This design was run with a modified .lib file in place of the original IHP SG13G2 PDK's. Gate delays, capacitances and power were changed (see the excerpt below), so these are not the results of the original IHP SG13G2. The PDK's .lef, .gds and wire RC files are unchanged.

==> config.mk <==
export PLATFORM = ihp-sg13g2
export DESIGN_NAME = pwm_duty_sched
export DESIGN_NICKNAME = d
export VERILOG_FILES = /design/src/rtl/pwm_duty_sched.sv
export SDC_FILE = /design/constraint.sdc
export NUM_CORES = 1
export LEC_CHECK = 0
export BUFFER_PORTS_ARGS = -buffer_cell sg13g2_buf_2
export CAP_MARGIN = 15
export CORE_ASPECT_RATIO = 1.4
export CORE_UTILIZATION = 40
export CTS_BUF_LIST = sg13g2_buf_8
export CTS_CLUSTER_SIZE = 7
export DETAILED_ROUTE_END_ITERATION = 12
export LIB_FILES = /design/modified/sg13g2_stdcell_typ_1p20V_25C.lib
export REMOVE_ABC_BUFFERS = 1
export SETUP_SLACK_MARGIN = 0.02
export SLEW_MARGIN = 20
export SYNTH_ARGS = -nofsm -noshare
export SYNTH_HDL_FRONTEND = slang
export SYNTH_SLANG_ARGS = --single-unit
==> constraint.sdc <==
create_clock -name clock -period 1.9 [get_ports clock]
set_clock_uncertainty 0.05 [all_clocks]
set_input_delay 0.19 -clock clock [delete_from_list [all_inputs] [get_ports clock]]
set_output_delay 0.19 -clock clock [all_outputs]
set_load 0.1 [all_outputs]
==> src/rtl/pwm_duty_sched.sv <==
// PWM duty scheduler: request handshake, duty clamping, per-period ramping and fault shutdown.
// Define PWM_DUTY_SCHED_SOFTSTART_EN for stepped ramping; otherwise duty jumps straight to target.
module pwm_duty_sched #(
    parameter int DUTY_MAX = 3500,
    parameter int DUTY_MIN = 150,
    parameter int STEP     = 10
) (
    input  logic        clock,
    input  logic        rst_n,
    input  logic        req_valid,
    input  logic [11:0] req_duty,
    output logic        req_ready,
    input  logic        period_end,
    input  logic        fault,
    input  logic        fault_clr,
    output logic [11:0] duty_out,
    output logic        pwm_en,
    output logic [1:0]  state_o
);

    typedef enum logic [1:0] {
        IDLE  = 2'd0,
        RAMP  = 2'd1,
        RUN   = 2'd2,
        FAULT = 2'd3
    } state_t;

`ifdef PWM_DUTY_SCHED_SOFTSTART_EN
    localparam bit SOFTSTART = 1'b1;
`else
    localparam bit SOFTSTART = 1'b0;
`endif

    // Without soft-start the step limit exceeds any possible distance, so duty lands on target at once.
    localparam logic [12:0] STEP_W = SOFTSTART ? 13'(STEP) : 13'h1FFF;
    localparam logic [11:0] MAX_W  = 12'(DUTY_MAX);
    localparam logic [11:0] MIN_W  = 12'(DUTY_MIN);

    state_t      state_r, state_s;
    logic [11:0] duty_r, duty_s;
    logic [11:0] target_r, target_s;
    logic        en_r, en_s;
    logic        pending_r, pending_s;
    logic        ready_r, ready_s;
    logic        accept_s;
    logic [11:0] clamp_s;
    logic [11:0] diff_s;
    logic [11:0] stepped_s;

    assign accept_s = req_valid && ready_r;

    // Clamp a nonzero request into the legal duty window; zero stays zero.
    always_comb begin
        clamp_s = req_duty;
        if (req_duty == 12'd0) begin
            clamp_s = 12'd0;
        end else if (req_duty < MIN_W) begin
            clamp_s = MIN_W;
        end else if (req_duty > MAX_W) begin
            clamp_s = MAX_W;
        end else begin
            clamp_s = req_duty;
        end
    end

    // Duty value after one period update: move toward target by at most STEP_W, never past it.
    always_comb begin
        diff_s    = (target_r > duty_r) ? (target_r - duty_r) : (duty_r - target_r);
        stepped_s = target_r;
        if ({1'b0, diff_s} > STEP_W) begin
            stepped_s = (target_r > duty_r) ? (duty_r + STEP_W[11:0]) : (duty_r - STEP_W[11:0]);
        end else begin
            stepped_s = target_r;
        end
    end

    // Next-state logic; fault overrides everything, including a same-cycle accept or period_end.
    always_comb begin
        state_s   = state_r;
        duty_s    = duty_r;
        en_s      = en_r;
        target_s  = target_r;
        pending_s = pending_r;
        if (fault) begin
            state_s   = FAULT;
            duty_s    = 12'd0;
            en_s      = 1'b0;
            target_s  = 12'd0;
            pending_s = 1'b0;
        end else begin
            case (state_r)
                FAULT: begin
                    if (fault_clr) begin
                        state_s = IDLE;
                    end else begin
                        state_s = FAULT;
                    end
                end
                IDLE, RAMP, RUN: begin
                    if (period_end) begin
                        duty_s    = stepped_s;
                        pending_s = 1'b0;
                        if (stepped_s != target_r) begin
                            state_s = RAMP;
                            en_s    = 1'b1;
                        end else if (target_r == 12'd0) begin
                            state_s = IDLE;
                            en_s    = 1'b0;
                        end else begin
                            state_s = RUN;
                            en_s    = 1'b1;
                        end
                    end else begin
                        duty_s = duty_r;
                    end
                    // The period update above used the old target; a new one applies from the next period_end.
                    if (accept_s) begin
                        target_s  = clamp_s;
                        pending_s = 1'b1;
                    end else begin
                        target_s = target_r;
                    end
                end
                default: begin
                    state_s   = IDLE;
                    duty_s    = 12'd0;
                    en_s      = 1'b0;
                    target_s  = 12'd0;
                    pending_s = 1'b0;
                end
            endcase
        end
        ready_s = (state_s != FAULT) && !pending_s;
    end

    // State and output registers.
    always_ff @(posedge clock or negedge rst_n) begin
        if (!rst_n) begin
            state_r   <= IDLE;
            duty_r    <= 12'd0;
            en_r      <= 1'b0;
            target_r  <= 12'd0;
            pending_r <= 1'b0;
            ready_r   <= 1'b1;
        end else begin
            state_r   <= state_s;
            duty_r    <= duty_s;
            en_r      <= en_s;
            target_r  <= target_s;
            pending_r <= pending_s;
            ready_r   <= ready_s;
        end
    end

    assign req_ready = ready_r;
    assign duty_out  = duty_r;
    assign pwm_en    = en_r;
    assign state_o   = state_r;

endmodule

==> ihp-sg13g2_excerpts/config.mk <==
# From ihp-sg13g2/config.mk (excerpt)
# The design's config.mk overrides what is set with ?=.
export DONT_USE_CELLS += \
sg13g2_lgcp_1 \
sg13g2_sighold \
sg13g2_slgcp_1 \
sg13g2_dfrbp_2
export IO_PLACER_V ?= Metal2
export IO_PLACER_H ?= Metal3
export CORE_MARGIN ?= 17.5
export PLACE_DENSITY ?= 0.65
export MIN_ROUTING_LAYER    ?= Metal2
export MAX_ROUTING_LAYER    ?= Metal5
==> ihp-sg13g2_excerpts/tech.lef <==
# From ihp-sg13g2/lef/sg13g2_tech.lef (excerpt)
LAYER Metal2
  TYPE ROUTING ;
  DIRECTION VERTICAL ;
  PITCH 0.48 ;
  WIDTH 0.20 ;
END Metal2
LAYER Metal3
  TYPE ROUTING ;
  DIRECTION HORIZONTAL ;
  PITCH 0.42 ;
  WIDTH 0.20 ;
END Metal3
LAYER Metal4
  TYPE ROUTING ;
  DIRECTION VERTICAL ;
  PITCH 0.48 ;
  WIDTH 0.20 ;
END Metal4
LAYER Metal5
  TYPE ROUTING ;
  DIRECTION HORIZONTAL ;
  PITCH 0.42 ;
  WIDTH 0.20 ;
END Metal5
# From ihp-sg13g2/lef/sg13g2_stdcell.lef (excerpt)
SITE CoreSite
  CLASS CORE ;
  SIZE 0.48 BY 3.78 ;
END CoreSite
==> ihp-sg13g2_excerpts/setRC.tcl <==
# From ihp-sg13g2/setRC.tcl (excerpt)
# Resistance in kohm and capacitance in pF, per um of wire. Final timing uses extracted values instead.
set_layer_rc -layer Metal2 -resistance 2.53519E-03 -capacitance 1.69121E-04
set_layer_rc -layer Metal3 -resistance 1.54329E-03 -capacitance 1.82832E-04
set_layer_rc -layer Metal4 -resistance 6.31424E-04 -capacitance 1.66454E-04
set_layer_rc -layer Metal5 -resistance 6.84051E-04 -capacitance 8.57431E-05
set_wire_rc -signal -resistance 2.07259E-03 -capacitance 1.73072E-04
set_wire_rc -clock -resistance 2.48603E-03 -capacitance 1.44812E-04
==> ihp-sg13g2_excerpts/modified/cells.lib <==
/* Modified .lib (not the original IHP SG13G2 values) */
/* Excerpt of the modified library that the flow read. It holds, for a selection of cell families,
   the type with the most instances after synthesis (run 1). Some cells of the worst setup path
   after synthesis (run 1) are included. Some of that path's arcs have their delay table, with only
   the index points near the path's slews and loads. Of an arc's conditions, only those that set its
   delay on the path are kept. The other tables are samples, cut to their first index points.
   Everything else is left out. */
/* /design/modified/sg13g2_stdcell_typ_1p20V_25C.lib (modified) */
library (sg13g2_stdcell_typ_1p20V_25C) {
  delay_model : table_lookup;
  capacitive_load_unit (1,pf);
  leakage_power_unit : "1pW";
  time_unit : "1ns";
  voltage_unit : "1V";
  input_threshold_pct_fall : 50;
  input_threshold_pct_rise : 50;
  nom_voltage : 1.2;
  output_threshold_pct_fall : 50;
  output_threshold_pct_rise : 50;
  slew_lower_threshold_pct_fall : 20;
  slew_lower_threshold_pct_rise : 20;
  slew_upper_threshold_pct_fall : 80;
  slew_upper_threshold_pct_rise : 80;
  power_lut_template (POWER_7x7ds1) {
    variable_1 : input_transition_time;
    variable_2 : total_output_net_capacitance;
  }
  lu_table_template (TIMING_DELAY_7x7ds1) {
    variable_1 : input_net_transition;
    variable_2 : total_output_net_capacitance;
  }
  power_lut_template (passive_POWER_7x1ds1) {
    variable_1 : input_transition_time;
  }
  cell (sg13g2_a21oi_2) {
    area : 14.5152;
    pin (Y) {
      direction : "output";
      function : "!((A1*A2)+B1)";
      timing () {
        related_pin : "A1";
        timing_sense : negative_unate;
        timing_type : combinational;
        cell_rise (TIMING_DELAY_7x7ds1) {
          index_1 ("0.174, 0.3294, 0.6408");
          index_2 ("0.001, 0.0468, 0.078");
          values ( \
            "0.0794372, 0.235641, 0.326806", \
            "0.094237, 0.282847, 0.38016", \
            "0.109295, 0.358106, 0.471351" \
          );
        }
      }
    }
    pin (A1) {
      direction : "input";
      capacitance : 0.0059293;
    }
    pin (A2) {
      direction : "input";
      capacitance : 0.00620189;
    }
    pin (B1) {
      direction : "input";
      capacitance : 0.00575291;
    }
  }
  cell (sg13g2_a22oi_1) {
    area : 10.8486;
    cell_leakage_power : 206.909;
    pin (Y) {
      direction : "output";
      function : "!((A1*A2)+(B1*B2))";
      timing () {
        related_pin : "A2";
        timing_sense : negative_unate;
        timing_type : combinational;
        when : "(A1 * B1)";
        cell_rise (TIMING_DELAY_7x7ds1) {
          index_1 ("0.0186, 0.0966, 0.174");
          index_2 ("0.001, 0.0234");
          values ( \
            "0.0607775, 0.190248", \
            "0.0905228, 0.223691", \
            "0.109144, 0.251765" \
          );
        }
      }
    }
    pin (A1) {
      direction : "input";
      capacitance : 0.00316568;
    }
    pin (A2) {
      direction : "input";
      capacitance : 0.0031576;
    }
    pin (B1) {
      direction : "input";
      capacitance : 0.00309863;
    }
    pin (B2) {
      direction : "input";
      capacitance : 0.0030757;
    }
  }
  cell (sg13g2_and2_1) {
    area : 9.072;
    cell_leakage_power : 162.38;
    pin (X) {
      direction : "output";
      function : "(A*B)";
      timing () {
        related_pin : "A";
        timing_sense : positive_unate;
        timing_type : combinational;
        cell_rise (TIMING_DELAY_7x7ds1) {
          index_1 ("0.0186, 0.0966");
          index_2 ("0.001, 0.0234");
          values ( \
            "0.0808829, 0.1648", \
            "0.120154, 0.205259" \
          );
        }
      }
    }
    pin (A) {
      direction : "input";
      capacitance : 0.00195777;
    }
    pin (B) {
      direction : "input";
      capacitance : 0.00195281;
    }
  }
  cell (sg13g2_buf_2) {
    area : 9.072;
    pin (X) {
      direction : "output";
      function : "A";
      timing () {
        related_pin : "A";
        timing_sense : positive_unate;
        timing_type : combinational;
        cell_rise (TIMING_DELAY_7x7ds1) {
          index_1 ("0.0186, 0.0966, 0.174");
          index_2 ("0.001, 0.0468, 0.078");
          values ( \
            "0.0706461, 0.159015, 0.214158", \
            "0.117821, 0.207551, 0.262634", \
            "0.148344, 0.239941, 0.295108" \
          );
        }
      }
    }
    pin (A) {
      direction : "input";
      capacitance : 0.00256687;
    }
  }
  cell (sg13g2_buf_4) {
    area : 14.5152;
    cell_leakage_power : 411.572;
    pin (X) {
      direction : "output";
      function : "A";
    }
    pin (A) {
      direction : "input";
      capacitance : 0.00362811;
    }
  }
  cell (sg13g2_dfrbpq_1) {
    area : 48.9888;
    cell_leakage_power : 592.199;
    pin (Q) {
      direction : "output";
      function : "IQ";
      timing () {
        related_pin : "CLK";
        timing_sense : non_unate;
        timing_type : rising_edge;
        cell_rise (TIMING_DELAY_7x7ds1) {
          index_1 ("0.0186, 0.0966, 0.174");
          index_2 ("0.039, 0.0648, 0.108");
          values ( \
            "0.33109, 0.420928, 0.570355", \
            "0.378918, 0.468307, 0.617834", \
            "0.410839, 0.500215, 0.649695" \
          );
        }
      }
    }
    pin (CLK) {
      direction : "input";
      capacitance : 0.00274198;
      internal_power () {
        rise_power (passive_POWER_7x1ds1) {
          index_1 ("0.0186, 0.0966, 0.174");
          values ( \
            "0.0121515, 0.0117266, 0.0117556" \
          );
        }
      }
    }
    pin (D) {
      direction : "input";
      capacitance : 0.00140542;
    }
    pin (RESET_B) {
      direction : "input";
      capacitance : 0.00503579;
    }
    ff (IQ,IQN) {
      clear : "RESET_B'";
      clocked_on : "CLK";
      next_state : "D";
    }
  }
  cell (sg13g2_inv_1) {
    area : 5.4432;
    cell_leakage_power : 48.5125;
    pin (Y) {
      direction : "output";
      function : "!(A)";
      timing () {
        related_pin : "A";
        timing_sense : negative_unate;
        timing_type : combinational;
        cell_rise (TIMING_DELAY_7x7ds1) {
          index_1 ("0.0186, 0.0966, 0.174");
          index_2 ("0.001, 0.0234, 0.039");
          values ( \
            "0.0234438, 0.0967825, 0.146076", \
            "0.0454101, 0.145212, 0.19647", \
            "0.0563836, 0.183574, 0.24081" \
          );
        }
      }
    }
    pin (A) {
      direction : "input";
      capacitance : 0.00240866;
    }
  }
  cell (sg13g2_nand2_1) {
    area : 7.2576;
    cell_leakage_power : 64.184;
    pin (Y) {
      direction : "output";
      function : "!(A*B)";
      timing () {
        related_pin : "A";
        timing_sense : negative_unate;
        timing_type : combinational;
        cell_fall (TIMING_DELAY_7x7ds1) {
          index_1 ("0.3294, 0.6408, 1.263");
          index_2 ("0.0234, 0.039, 0.0648");
          values ( \
            "0.21601, 0.283997, 0.382612", \
            "0.285369, 0.372116, 0.490938", \
            "0.385017, 0.499295, 0.654047" \
          );
        }
      }
      timing () {
        related_pin : "B";
        timing_sense : negative_unate;
        timing_type : combinational;
        cell_fall (TIMING_DELAY_7x7ds1) {
          index_1 ("0.0186, 0.0966, 0.174");
          index_2 ("0.001, 0.0234, 0.039");
          values ( \
            "0.0294512, 0.107667, 0.161162", \
            "0.0501433, 0.13865, 0.192804", \
            "0.0621358, 0.164942, 0.221762" \
          );
        }
      }
      internal_power () {
        related_pin : "B";
        rise_power (POWER_7x7ds1) {
          index_1 ("0.0186, 0.0966, 0.174");
          index_2 ("0.001, 0.0234");
          values ( \
            "0.00235932, 0.00253777", \
            "0.00217481, 0.00237313", \
            "0.00231552, 0.00229854" \
          );
        }
      }
    }
    pin (A) {
      direction : "input";
      capacitance : 0.00230874;
    }
    pin (B) {
      direction : "input";
      capacitance : 0.0023825;
    }
  }
  cell (sg13g2_nor4_1) {
    area : 10.8864;
    cell_leakage_power : 130.688;
    pin (Y) {
      direction : "output";
      function : "!(A+B+C+D)";
      timing () {
        related_pin : "A";
        timing_sense : negative_unate;
        timing_type : combinational;
        cell_rise (TIMING_DELAY_7x7ds1) {
          index_1 ("0.0186, 0.0966, 0.174");
          index_2 ("0.001, 0.0234, 0.039");
          values ( \
            "0.165694, 0.547121, 0.809337", \
            "0.20186, 0.584402, 0.847282", \
            "0.225957, 0.612014, 0.875415" \
          );
        }
      }
    }
    pin (A) {
      direction : "input";
      capacitance : 0.00280754;
    }
    pin (B) {
      direction : "input";
      capacitance : 0.00282282;
    }
    pin (C) {
      direction : "input";
      capacitance : 0.00279399;
    }
    pin (D) {
      direction : "input";
      capacitance : 0.00266263;
    }
  }
  cell (sg13g2_o21ai_1) {
    area : 9.072;
    cell_leakage_power : 122.841;
    pin (Y) {
      direction : "output";
      function : "!((A1+A2)*B1)";
      timing () {
        related_pin : "A1";
        timing_sense : negative_unate;
        timing_type : combinational;
        cell_rise (TIMING_DELAY_7x7ds1) {
          index_1 ("0.0186, 0.0966");
          index_2 ("0.001, 0.0234, 0.039");
          values ( \
            "0.0561469, 0.187847, 0.278027", \
            "0.0800926, 0.215067, 0.305484" \
          );
        }
      }
      internal_power () {
        related_pin : "B1";
        rise_power (POWER_7x7ds1) {
          index_1 ("0.0186, 0.0966, 0.174");
          index_2 ("0.001, 0.0234, 0.039");
          values ( \
            "0.00160531, 0.00209212, 0.00208489", \
            "0.00145993, 0.00186839, 0.00190533", \
            "0.00160048, 0.00173127, 0.00186052" \
          );
        }
      }
    }
    pin (A1) {
      direction : "input";
      capacitance : 0.00259609;
    }
    pin (A2) {
      direction : "input";
      capacitance : 0.00257226;
    }
    pin (B1) {
      direction : "input";
      capacitance : 0.00247142;
    }
  }
  cell (sg13g2_or2_1) {
    area : 9.072;
    cell_leakage_power : 83.8734;
    pin (X) {
      direction : "output";
      function : "(A+B)";
      timing () {
        related_pin : "A";
        timing_sense : positive_unate;
        timing_type : combinational;
        cell_rise (TIMING_DELAY_7x7ds1) {
          index_1 ("0.0186, 0.0966, 0.174");
          index_2 ("0.001, 0.0234");
          values ( \
            "0.045657, 0.0990962", \
            "0.0757596, 0.129623", \
            "0.0951726, 0.14974" \
          );
        }
      }
    }
    pin (A) {
      direction : "input";
      capacitance : 0.00182687;
    }
    pin (B) {
      direction : "input";
      capacitance : 0.00169987;
    }
  }
}
(results with the modified .lib)
# Cells and area after synthesis (run 1), for the excerpt's cell types
# synth_cell_usage
cell	count	area_um2
dfrbpq_1	29	1420.7
nand2_1	25	181.4
o21ai_1	20	181.4
inv_1	18	98.0
a22oi_1	10	108.5
and2_1	6	54.4
nor4_1	3	32.7
or2_1	3	27.2
buf_4	2	29.0
buf_2	2	18.1
a21oi_2	1	14.5
types not in the excerpt (17)	40	431.8
total	159	2597.8

# Cell delays on the worst setup path before layout (run 1)
# No wires, ideal clock.
# synth_path_start
kind	reg2reg
launch_clk_at_ns	0.0000
# synth_arcs
cell	arc	edges	in_slew_ns	fanout	load_pF	arc_delay_ns
dfrbpq_1	CLK -> Q	rise -> rise	0.0000	4	0.1071	0.5558
nand2_1	A -> Y	rise -> fall	0.5481	9	0.0259	0.2776
a21oi_2	A1 -> Y	fall -> rise	0.2161	7	0.0202	0.1526
buf_2	A -> X	rise -> rise	0.1177	10	0.0270	0.1774
nand2_1	B -> Y	rise -> fall	0.0858	1	0.0031	0.0554
a22oi_1	A2 -> Y	fall -> rise	0.0332	1	0.0014	0.0686
# synth_capture
arrival_ns	1.2875
t_required_ns	1.6905
path_slack_ns	0.4030

(results with the modified .lib)
==> results.cfg, run 1 <==
[place]
portBuffers = 33
hpwl_um = 4040
dpl_cell_area_um2 = 2920
place_inst = 197
gp_congestion = 0.492

[sta]
fmax_mhz = 767
setup_viol = 0
finalCriticalPeriod_ns = 1.30
drv_fanout = 0
worst_pin_slew_ns = 0.342
rsz0062_at_grt = no
timing.final.crit_share = 0.687
relSlewSlack = 0.864
hold_violations = 0
maxSlewViolCount = 0
setup_tns_ns = 0

[grt]
grt_max_degree = 9
grt-ovfl-total = 0
grt_pass1_wl_um = 8010
antenna_found_initial = 0
grt_pass1_vias = 1289
track_usage = 0.0548

[clock_network]
cts_root_buf = buf_8
numCtsBuffers = 9
cts_resized = 0
cts_max_path_buffers = 2
cts.sinks = 29
ctsHoldBuffers = 0
clock_latency_ns = 0.21
htree_levels = 3
post-cts-setup-buffer-count = 0
clk_pin_slew_ns = 0.03
cts_tree = done

[worst_setup_path]
cp_data_required_time_ns = 1.90
worstRegToRegCells = 6
crit_path_start_kind = flip-flop
critPathMaxFanout = 8
cp_data_arrival_time_ns = 1.30
worstSetupPathType = reg2reg
max_stage_delay_ns = 0.25
crit_path_end_kind = flip-flop
worstPathCellList = nand2_1 -> buf_1 -> a21oi_1 -> buf_1 -> nand2_1 -> o21ai_1
cpMaxStageDelayCell = dfrbpq_1

[detailed_routing]
routed_wl_um = 4900
initialDrtViolationCount = 66
routedWlPerCell_um = 23.4
vias = 1256
ant_nets = 0
dr.pass1.iters = 4
drcViolationCount = 0
via_per_inst = 6.01

[flow_run]
cap_violations = 0

[power_and_ir_drop]
swShare = 0.177
power_leakage_nw = 239
power_density_nw_per_um2 = 508
p_seq_frac = 0.592
clkPwrFrac = 0.310
switchingPower_mw = 0.282
p_int_mw = 1.32
max-vdd-ir-drop_uv = 4170
p_comb_frac = 0.098

[die]
tap_cells = 0
start_util = 0.423
coreArea_um2 = 6140
io-pin-count = 34
dieArea_um2 = 13400
fp.dieW_um = 103
row_count = 24
dieHeight_um = 130

[synthesis]
synth_top_area_share = 0.547
syn-instance-count = 159
yosysSeqAreaShare = 0.547
syn_area_um2 = 2600
avgSynthCellArea_um2 = 16.3
synth_top_area_cell = dfrbpq_1
yosys_warnings = 1
ys.flop_type = dfrbpq_1
synth-seq-cells = 29
yosys-top-cells-area = dfrbpq_1 55%, nand2_1 7.0%, o21ai_1 7.0%
synth_cell_types = 28

[final_layout]
design_area_um2 = 3140
fin_cells = 209
final_util = 0.512
drive_above_1_share = 0.220
final_common_cell = buf_2
layout-area-overhead-vs-synth_pct = 21.0
num_antenna_cells = 0
final_nets = 226
most-common-layout-cells = 33 x buf_2, 29 x dfrbpq_1, 25 x nand2_1

[hold_path]
hp-class = in2reg
hold_depth = 3

[outcome]
status = completed
per-layer routing:
layer | GRT usage | wire, um | vias up
Metal1 | - | - | 673
Metal2 | 0.148 | 2810 | 569
Metal3 | 0.0798 | 2000 | 14
Metal4 | 0 | 83 | 0
Metal5 | 0 | 0 | -
synthesized netlist by cell type (2+ instances only):
master and n:
buf_4 2, o21ai_1 20, nor4_1 3, nor2b_1 2, nand2b_1 3, nand3_1 6
inv_1 18, or4_1 2, nand3b_1 2, a221oi_1 2, buf_2 2, and2_1 6
a22oi_1 10, dfrbpq_1 29, a21oi_1 9, a21o_1 5, or2_1 3, nand2_1 25
path summary, 6_finish.rpt:
| kind | slack, ns | end | from |
|---|---|---|---|
| setup reg to reg | 0.60 | duty_out[4] | state_o[0] |
| max in group asynchronous | 1.06 | duty_out[9] | rst_n |
| min in group asynchronous | 0.21 | stepped_s[6] | rst_n |
| hold reg to reg | 0.26 | duty_out[10] | duty_out[10] |
| setup / recovery | 0.60 | duty_out[4] | state_o[0] |
| hold / removal | 0.12 | stepped_s[0] | req_duty[0] |
through the flow:
step                power, mW  hold WS, ns  setup slack [ns]
floorplan                1.06        0.215             0.381
global placement         1.11        0.253             0.646
detailed placement       1.11        0.258             0.606
CTS                      1.61        0.109             0.586
global route             1.65        0.107             0.446
finish                   1.60        0.119             0.595
registers in the layout, summed over array words and instances (netlist names):
signal	cells
duty_out	12
stepped_s	12
state_o	2
pending_r	1
pwm_en	1
req_ready	1
cell type report:
type / count / area, um2
Clock buffer: 9 / 212
Clock inverter: 3 / 16.3
Fill cell: 362 / 3000
Inverter: 18 / 98.0
Multi-Input combinational cell: 107 / 1030
Sequential cell: 29 / 1420
Timing Repair Buffer: 43 / 372
logic make-up after synthesis:
group                  count (synthesis)  share of synthesized area
AND/OR/NAND/NOR                       60                      0.210
AO/OA/AOI/OAI                         47                      0.184
flip-flops                            29                      0.547
buffers and inverters                 23                     0.0587
critical path: cells and delay by family, from the launching register on:
family,cells,cell delay (ns)
flops,1,0.25
buf+inv,2,0.41
compound gates,2,0.26
simple gates,2,0.17
power groups by stage:
stage          clock network [mW]  registers (mW)  logic (mW)
6_report                    0.495           0.946       0.157
3_3_place_gp                    0           0.954       0.153
5_1_grt                     0.536           0.947       0.171
2_1_floorplan                   0           0.986      0.0696
3_5_place_dp                    0           0.955       0.157
4_1_cts                     0.504           0.946       0.157
Note: power is estimated with default switching activity, not from simulation.
==> run 2, diff against run 1 <==
clock period = 1.34 ns   (was 1.9 ns; I/O delays follow)
(results with the modified .lib)
==> run 2 against run 1 <==
Effect of this change: utilization shrank 0.089 points; global-route usage shrank 0.069 points; via count down 1.4%; fmax grew 11%; cell area fell by 0.17%; worst hold slack got worse by 0.037 ns; flip-flop and latch count stayed put; clock power grew 42%; total power rose by 42%; critical path type unchanged; largest cell class unchanged.
==> results.cfg, run 2 (synthesized netlist as in run 1, its figures left out) <==
[place]
dpl_cell_area_um2 = 2910
gp_congestion = 0.485
place_inst = 196
hpwl_um = 3970
portBuffers = 33

[final_layout]
final_nets = 225
layout-area-overhead-vs-synth_pct = 20.8
drive_above_1_share = 0.226
final_common_cell = buf_2
design_area_um2 = 3140
n_fill_cell = 382
final_util = 0.511
most-common-layout-cells = 34 x buf_2, 29 x dfrbpq_1, 25 x nand2_1
num_antenna_cells = 0
fin_cells = 208

[die]
dieHeight_um = 130
coreArea_um2 = 6140
row_count = 24
io-pin-count = 34
tap_cells = 0
fp.dieW_um = 103
start_util = 0.423
dieArea_um2 = 13400

[worst_setup_path]
crit_buf_inv = 1
crit_path_end_kind = flip-flop
worstSetupPathType = reg2reg
max_stage_delay_ns = 0.25
crit_path_start_kind = flip-flop
cp_top_family = compound AO/OA/AOI/OAI gates
crit_path_frequent_cell = nand2_1
r2r_start = state_o[1]
cp-endpoint = duty_out[11]
cp_num_cells = 5
cp-startpoint = state_o[1]
critPathMaxFanout = 8
cpMaxStageDelayCell = dfrbpq_1
timing.rr.end = duty_out[11]
cp_data_arrival_time_ns = 1.18
worstRegToRegCells = 5
cp_data_required_time_ns = 1.34
rrSetupSlack_ns = 0.16
worstPathCellList = nand2_1 -> a21oi_1 -> buf_2 -> nand2_1 -> o21ai_1

[clock_network]
ctsHoldBuffers = 0
clock_latency_ns = 0.21
cts_resized = 0
cts_max_path_buffers = 2
cts_root_buf = buf_8
clk_pin_slew_ns = 0.03
post-cts-setup-buffer-count = 0
cts.sinks = 29
numCtsBuffers = 9
cts_tree = done
htree_levels = 3

[hold_path]
hp-class = in2reg

[sta]
hold_violations = 0
worst_pin_slew_ns = 0.316
maxSlewViolCount = 0
rsz0062_at_grt = no
relSlewSlack = 0.874
fmax_mhz = 848
drv_fanout = 0
finalCriticalPeriod_ns = 1.18
timing.final.crit_share = 0.880
setup_viol = 0

[flow_run]
cap_violations = 0

[power_and_ir_drop]
power_leakage_nw = 236
power_density_nw_per_um2 = 721
max-vdd-ir-drop_uv = 3120
power_mw = 2.26

[outcome]
status = completed

[detailed_routing]
routed_wl_um = 4880
drcViolationCount = 0
ant_nets = 0
dr.pass1.iters = 4
initialDrtViolationCount = 45
routedWlPerCell_um = 23.5
vias = 1238
via_per_inst = 5.95

[grt]
grt-ovfl-total = 0
grt_pass1_wl_um = 7740
grt_max_degree = 9
track_usage = 0.0541
antenna_found_initial = 0
grt_pass1_vias = 1222
-- run 2: through the flow --
step / hold WS [ns] / worst slack, ns / TNS, ns
6_report: 0.0821 / 0.161 / 0
5_1_grt: 0.0610 / 0.0547 / 0
4_1_cts: 0.0667 / 0.157 / 0
3_5_place_dp: 0.260 / 0.185 / 0
3_3_place_gp: 0.254 / 0.214 / 0
2_1_floorplan: 0.159 / -0.179 / -2.94
-- run 2: area by class of cell --
| class | count | area (um2) | share of cell area |
|---|---|---|---|
| clock buffer | 9 | 212 | 0.0676 |
| multi-input combinational | 107 | 1030 | 0.327 |
| sequential | 29 | 1420 | 0.453 |
| clock inverter | 3 | 16.3 | 0.00520 |
| timing repair buffer | 42 | 367 | 0.117 |
| inverter | 18 | 98.0 | 0.0312 |
-- run 2: how the worst min path moves through the flow --
stage	start	end	slack [ns]	cells past startpoint
finish	req_duty[9]	stepped_s[9]	0.08	3
global route	req_duty[0]	stepped_s[0]	0.06	3
CTS	req_duty[0]	stepped_s[0]	0.07	3
detailed placement	duty_out[7]	duty_out[7]	0.26	2
global placement	duty_out[3]	duty_out[3]	0.25	2
floorplan	fault	pending_r	0.16	1
-- run 2: where the power goes --
group / switching (mW) / internal, mW
registers: 0.0137 / 1.33
logic: 0.147 / 0.0738
clock network: 0.238 / 0.464
-- run 2: layer usage --
layer	vias to the layer above	wire length (um)	GRT usage
Metal1	674	-	-
Metal2	545	2800	0.150
Metal3	19	1960	0.0755
Metal4	0	122	0
Metal5	-	0	0
-- run 2: worst min-delay path, cell delays in order --
cell	delay, ns
buf_2	0.09
nand3_1	0.04
nand2_1	0.04
==> run 3, diff against run 2 <==
clock period = 1.11 ns   (was 1.34 ns; I/O delays follow)
(results with the modified .lib)
==> run 3 against run 2 <==
Effect of this change: sequential share of layout area fell by 2.5 points; final cell count rose by 8.2%; critical path depth did not move; clock power rose by 20%; highest routed layer unchanged; routed wire length rose by 5.7%; global-route usage rose by 0.084 points; count of clock-buffer cells in the layout did not move.
==> results.cfg, run 3 (synthesized netlist as in run 1, its figures left out) <==
[clock_network]
cts_max_path_buffers = 2
clk_pin_slew_ns = 0.03
cts.sinks = 29
cts_tree = done
clock_latency_ns = 0.21
numCtsBuffers = 9
cts_root_buf = buf_8
ctsHoldBuffers = 0
htree_levels = 3

[final_layout]
num_antenna_cells = 0
design_area_um2 = 3330
final_nets = 242
final_common_cell = buf_2
most-common-layout-cells = 35 x buf_2, 27 x dfrbpq_1, 24 x nand2_1
drive_above_1_share = 0.253
n_fill_cell = 366
layout-area-overhead-vs-synth_pct = 28.3

[sta]
rsz0062_at_grt = yes
hold_violations = 0
fin_ws_ns = 0.0638
maxSlewViolCount = 0
finalCriticalPeriod_ns = 1.05
worst_pin_slew_ns = 0.326
timing.final.crit_share = 0.942
relSlewSlack = 0.870
drv_fanout = 0
fin_hold_ws_ns = 0.0505
setup_viol = 0
setup_tns_ns = 0
fmax_mhz = 956

[place]
place_ws_ns = -0.0332
portBuffers = 33
dpl_cell_area_um2 = 3030
gp_congestion = 0.483
hpwl_um = 4200

[detailed_routing]
wl_metal4_um = 84
initialDrtViolationCount = 91
vias = 1321
wl_metal2_um = 3050
drcViolationCount = 0
dr.pass1.iters = 4
routed_wl_um = 5160
via_per_inst = 5.87
ant_nets = 0
dr_wl_metal3_um = 2020
routedWlPerCell_um = 22.9

[die]
coreArea_um2 = 6140
dieHeight_um = 130
io-pin-count = 34
start_util = 0.423
tap_cells = 0
row_count = 24
dieArea_um2 = 13400
fp.dieW_um = 103

[flow_run]
cap_violations = 0

[worst_setup_path]
crit_path_start_kind = flip-flop
cp_data_arrival_time_ns = 1.05
crit_path_end_kind = flip-flop
worstSetupPathType = reg2reg
critPathMaxFanout = 5
cp_data_required_time_ns = 1.11
worstRegToRegCells = 5

[grt]
antenna_found_initial = 0
grt_pass1_wl_um = 8020
track_usage = 0.0550
grt_max_degree = 9
grt_pass1_vias = 1341
grt-ovfl-total = 0

[power_and_ir_drop]
power_density_nw_per_um2 = 829
max-vdd-ir-drop_uv = 6160
power_leakage_nw = 225

[hold_path]
hold_depth = 3
hp-class = in2reg

[outcome]
status = completed
-- run 3: final cells by class --
| type | count | area (um2) | share of cell area |
|---|---|---|---|
| Multi-Input combinational cell | 107 | 1050 | 0.315 |
| Clock inverter | 3 | 16.3 | 0.00490 |
| Clock buffer | 9 | 212 | 0.0637 |
| Sequential cell | 29 | 1420 | 0.427 |
| Timing Repair Buffer | 59 | 532 | 0.159 |
| Inverter | 18 | 98.0 | 0.0294 |
-- run 3: worst max-delay path, cell delays in order, from the launching register on --
cell and delay [ns]:
dfrbpq_1 0.23, nor2b_2 0.13, and3_2 0.24, buf_8 0.12
nand2b_2 0.04, a22oi_1 0.07
-- run 3: through the flow --
stage | instances | total power [mW] | util
after CTS | 221 | 2.76 | 0.532
after global routing | 225 | 2.84 | 0.543
after floorplan | 154 | 1.81 | -
final | 225 | 2.76 | 0.543
after detailed placement | 209 | 1.92 | 0.493
after global placement | 209 | 1.91 | 0.493
-- run 3: power by group --
group	internal, mW	switching [mW]
Sequential	1.60	0.0158
Clock	0.560	0.281
Combinational	0.111	0.190
-- run 3: final timing paths --
kind	startpoint	end	slack [ns]
worst max-delay path	req_ready	stepped_s[3]	0.06
worst min-delay path	req_duty[0]	stepped_s[0]	0.05
worst max register to register	req_ready	stepped_s[3]	0.06
worst min register to register	duty_out[9]	duty_out[9]	0.27
max in group asynchronous	rst_n	duty_out[3]	0.45
min in group asynchronous	rst_n	req_ready	0.17
-- run 3: what timing repair did --
action | in CTS | in global routing
endpoints found under the setup margin | 6 | 20
gates resized for setup | 2 | 5
pin swaps | 0 | 5
setup buffers | 0 | 4
-- run 3: metal layers --
metal | global-route usage | vias to the layer above | share of wire
Metal4 | 0 | 0 | 0.016
Metal2 | 0.150 | 593 | 0.59
Metal3 | 0.0785 | 18 | 0.39
Metal1 | - | 710 | -
Metal5 | 0 | - | 0
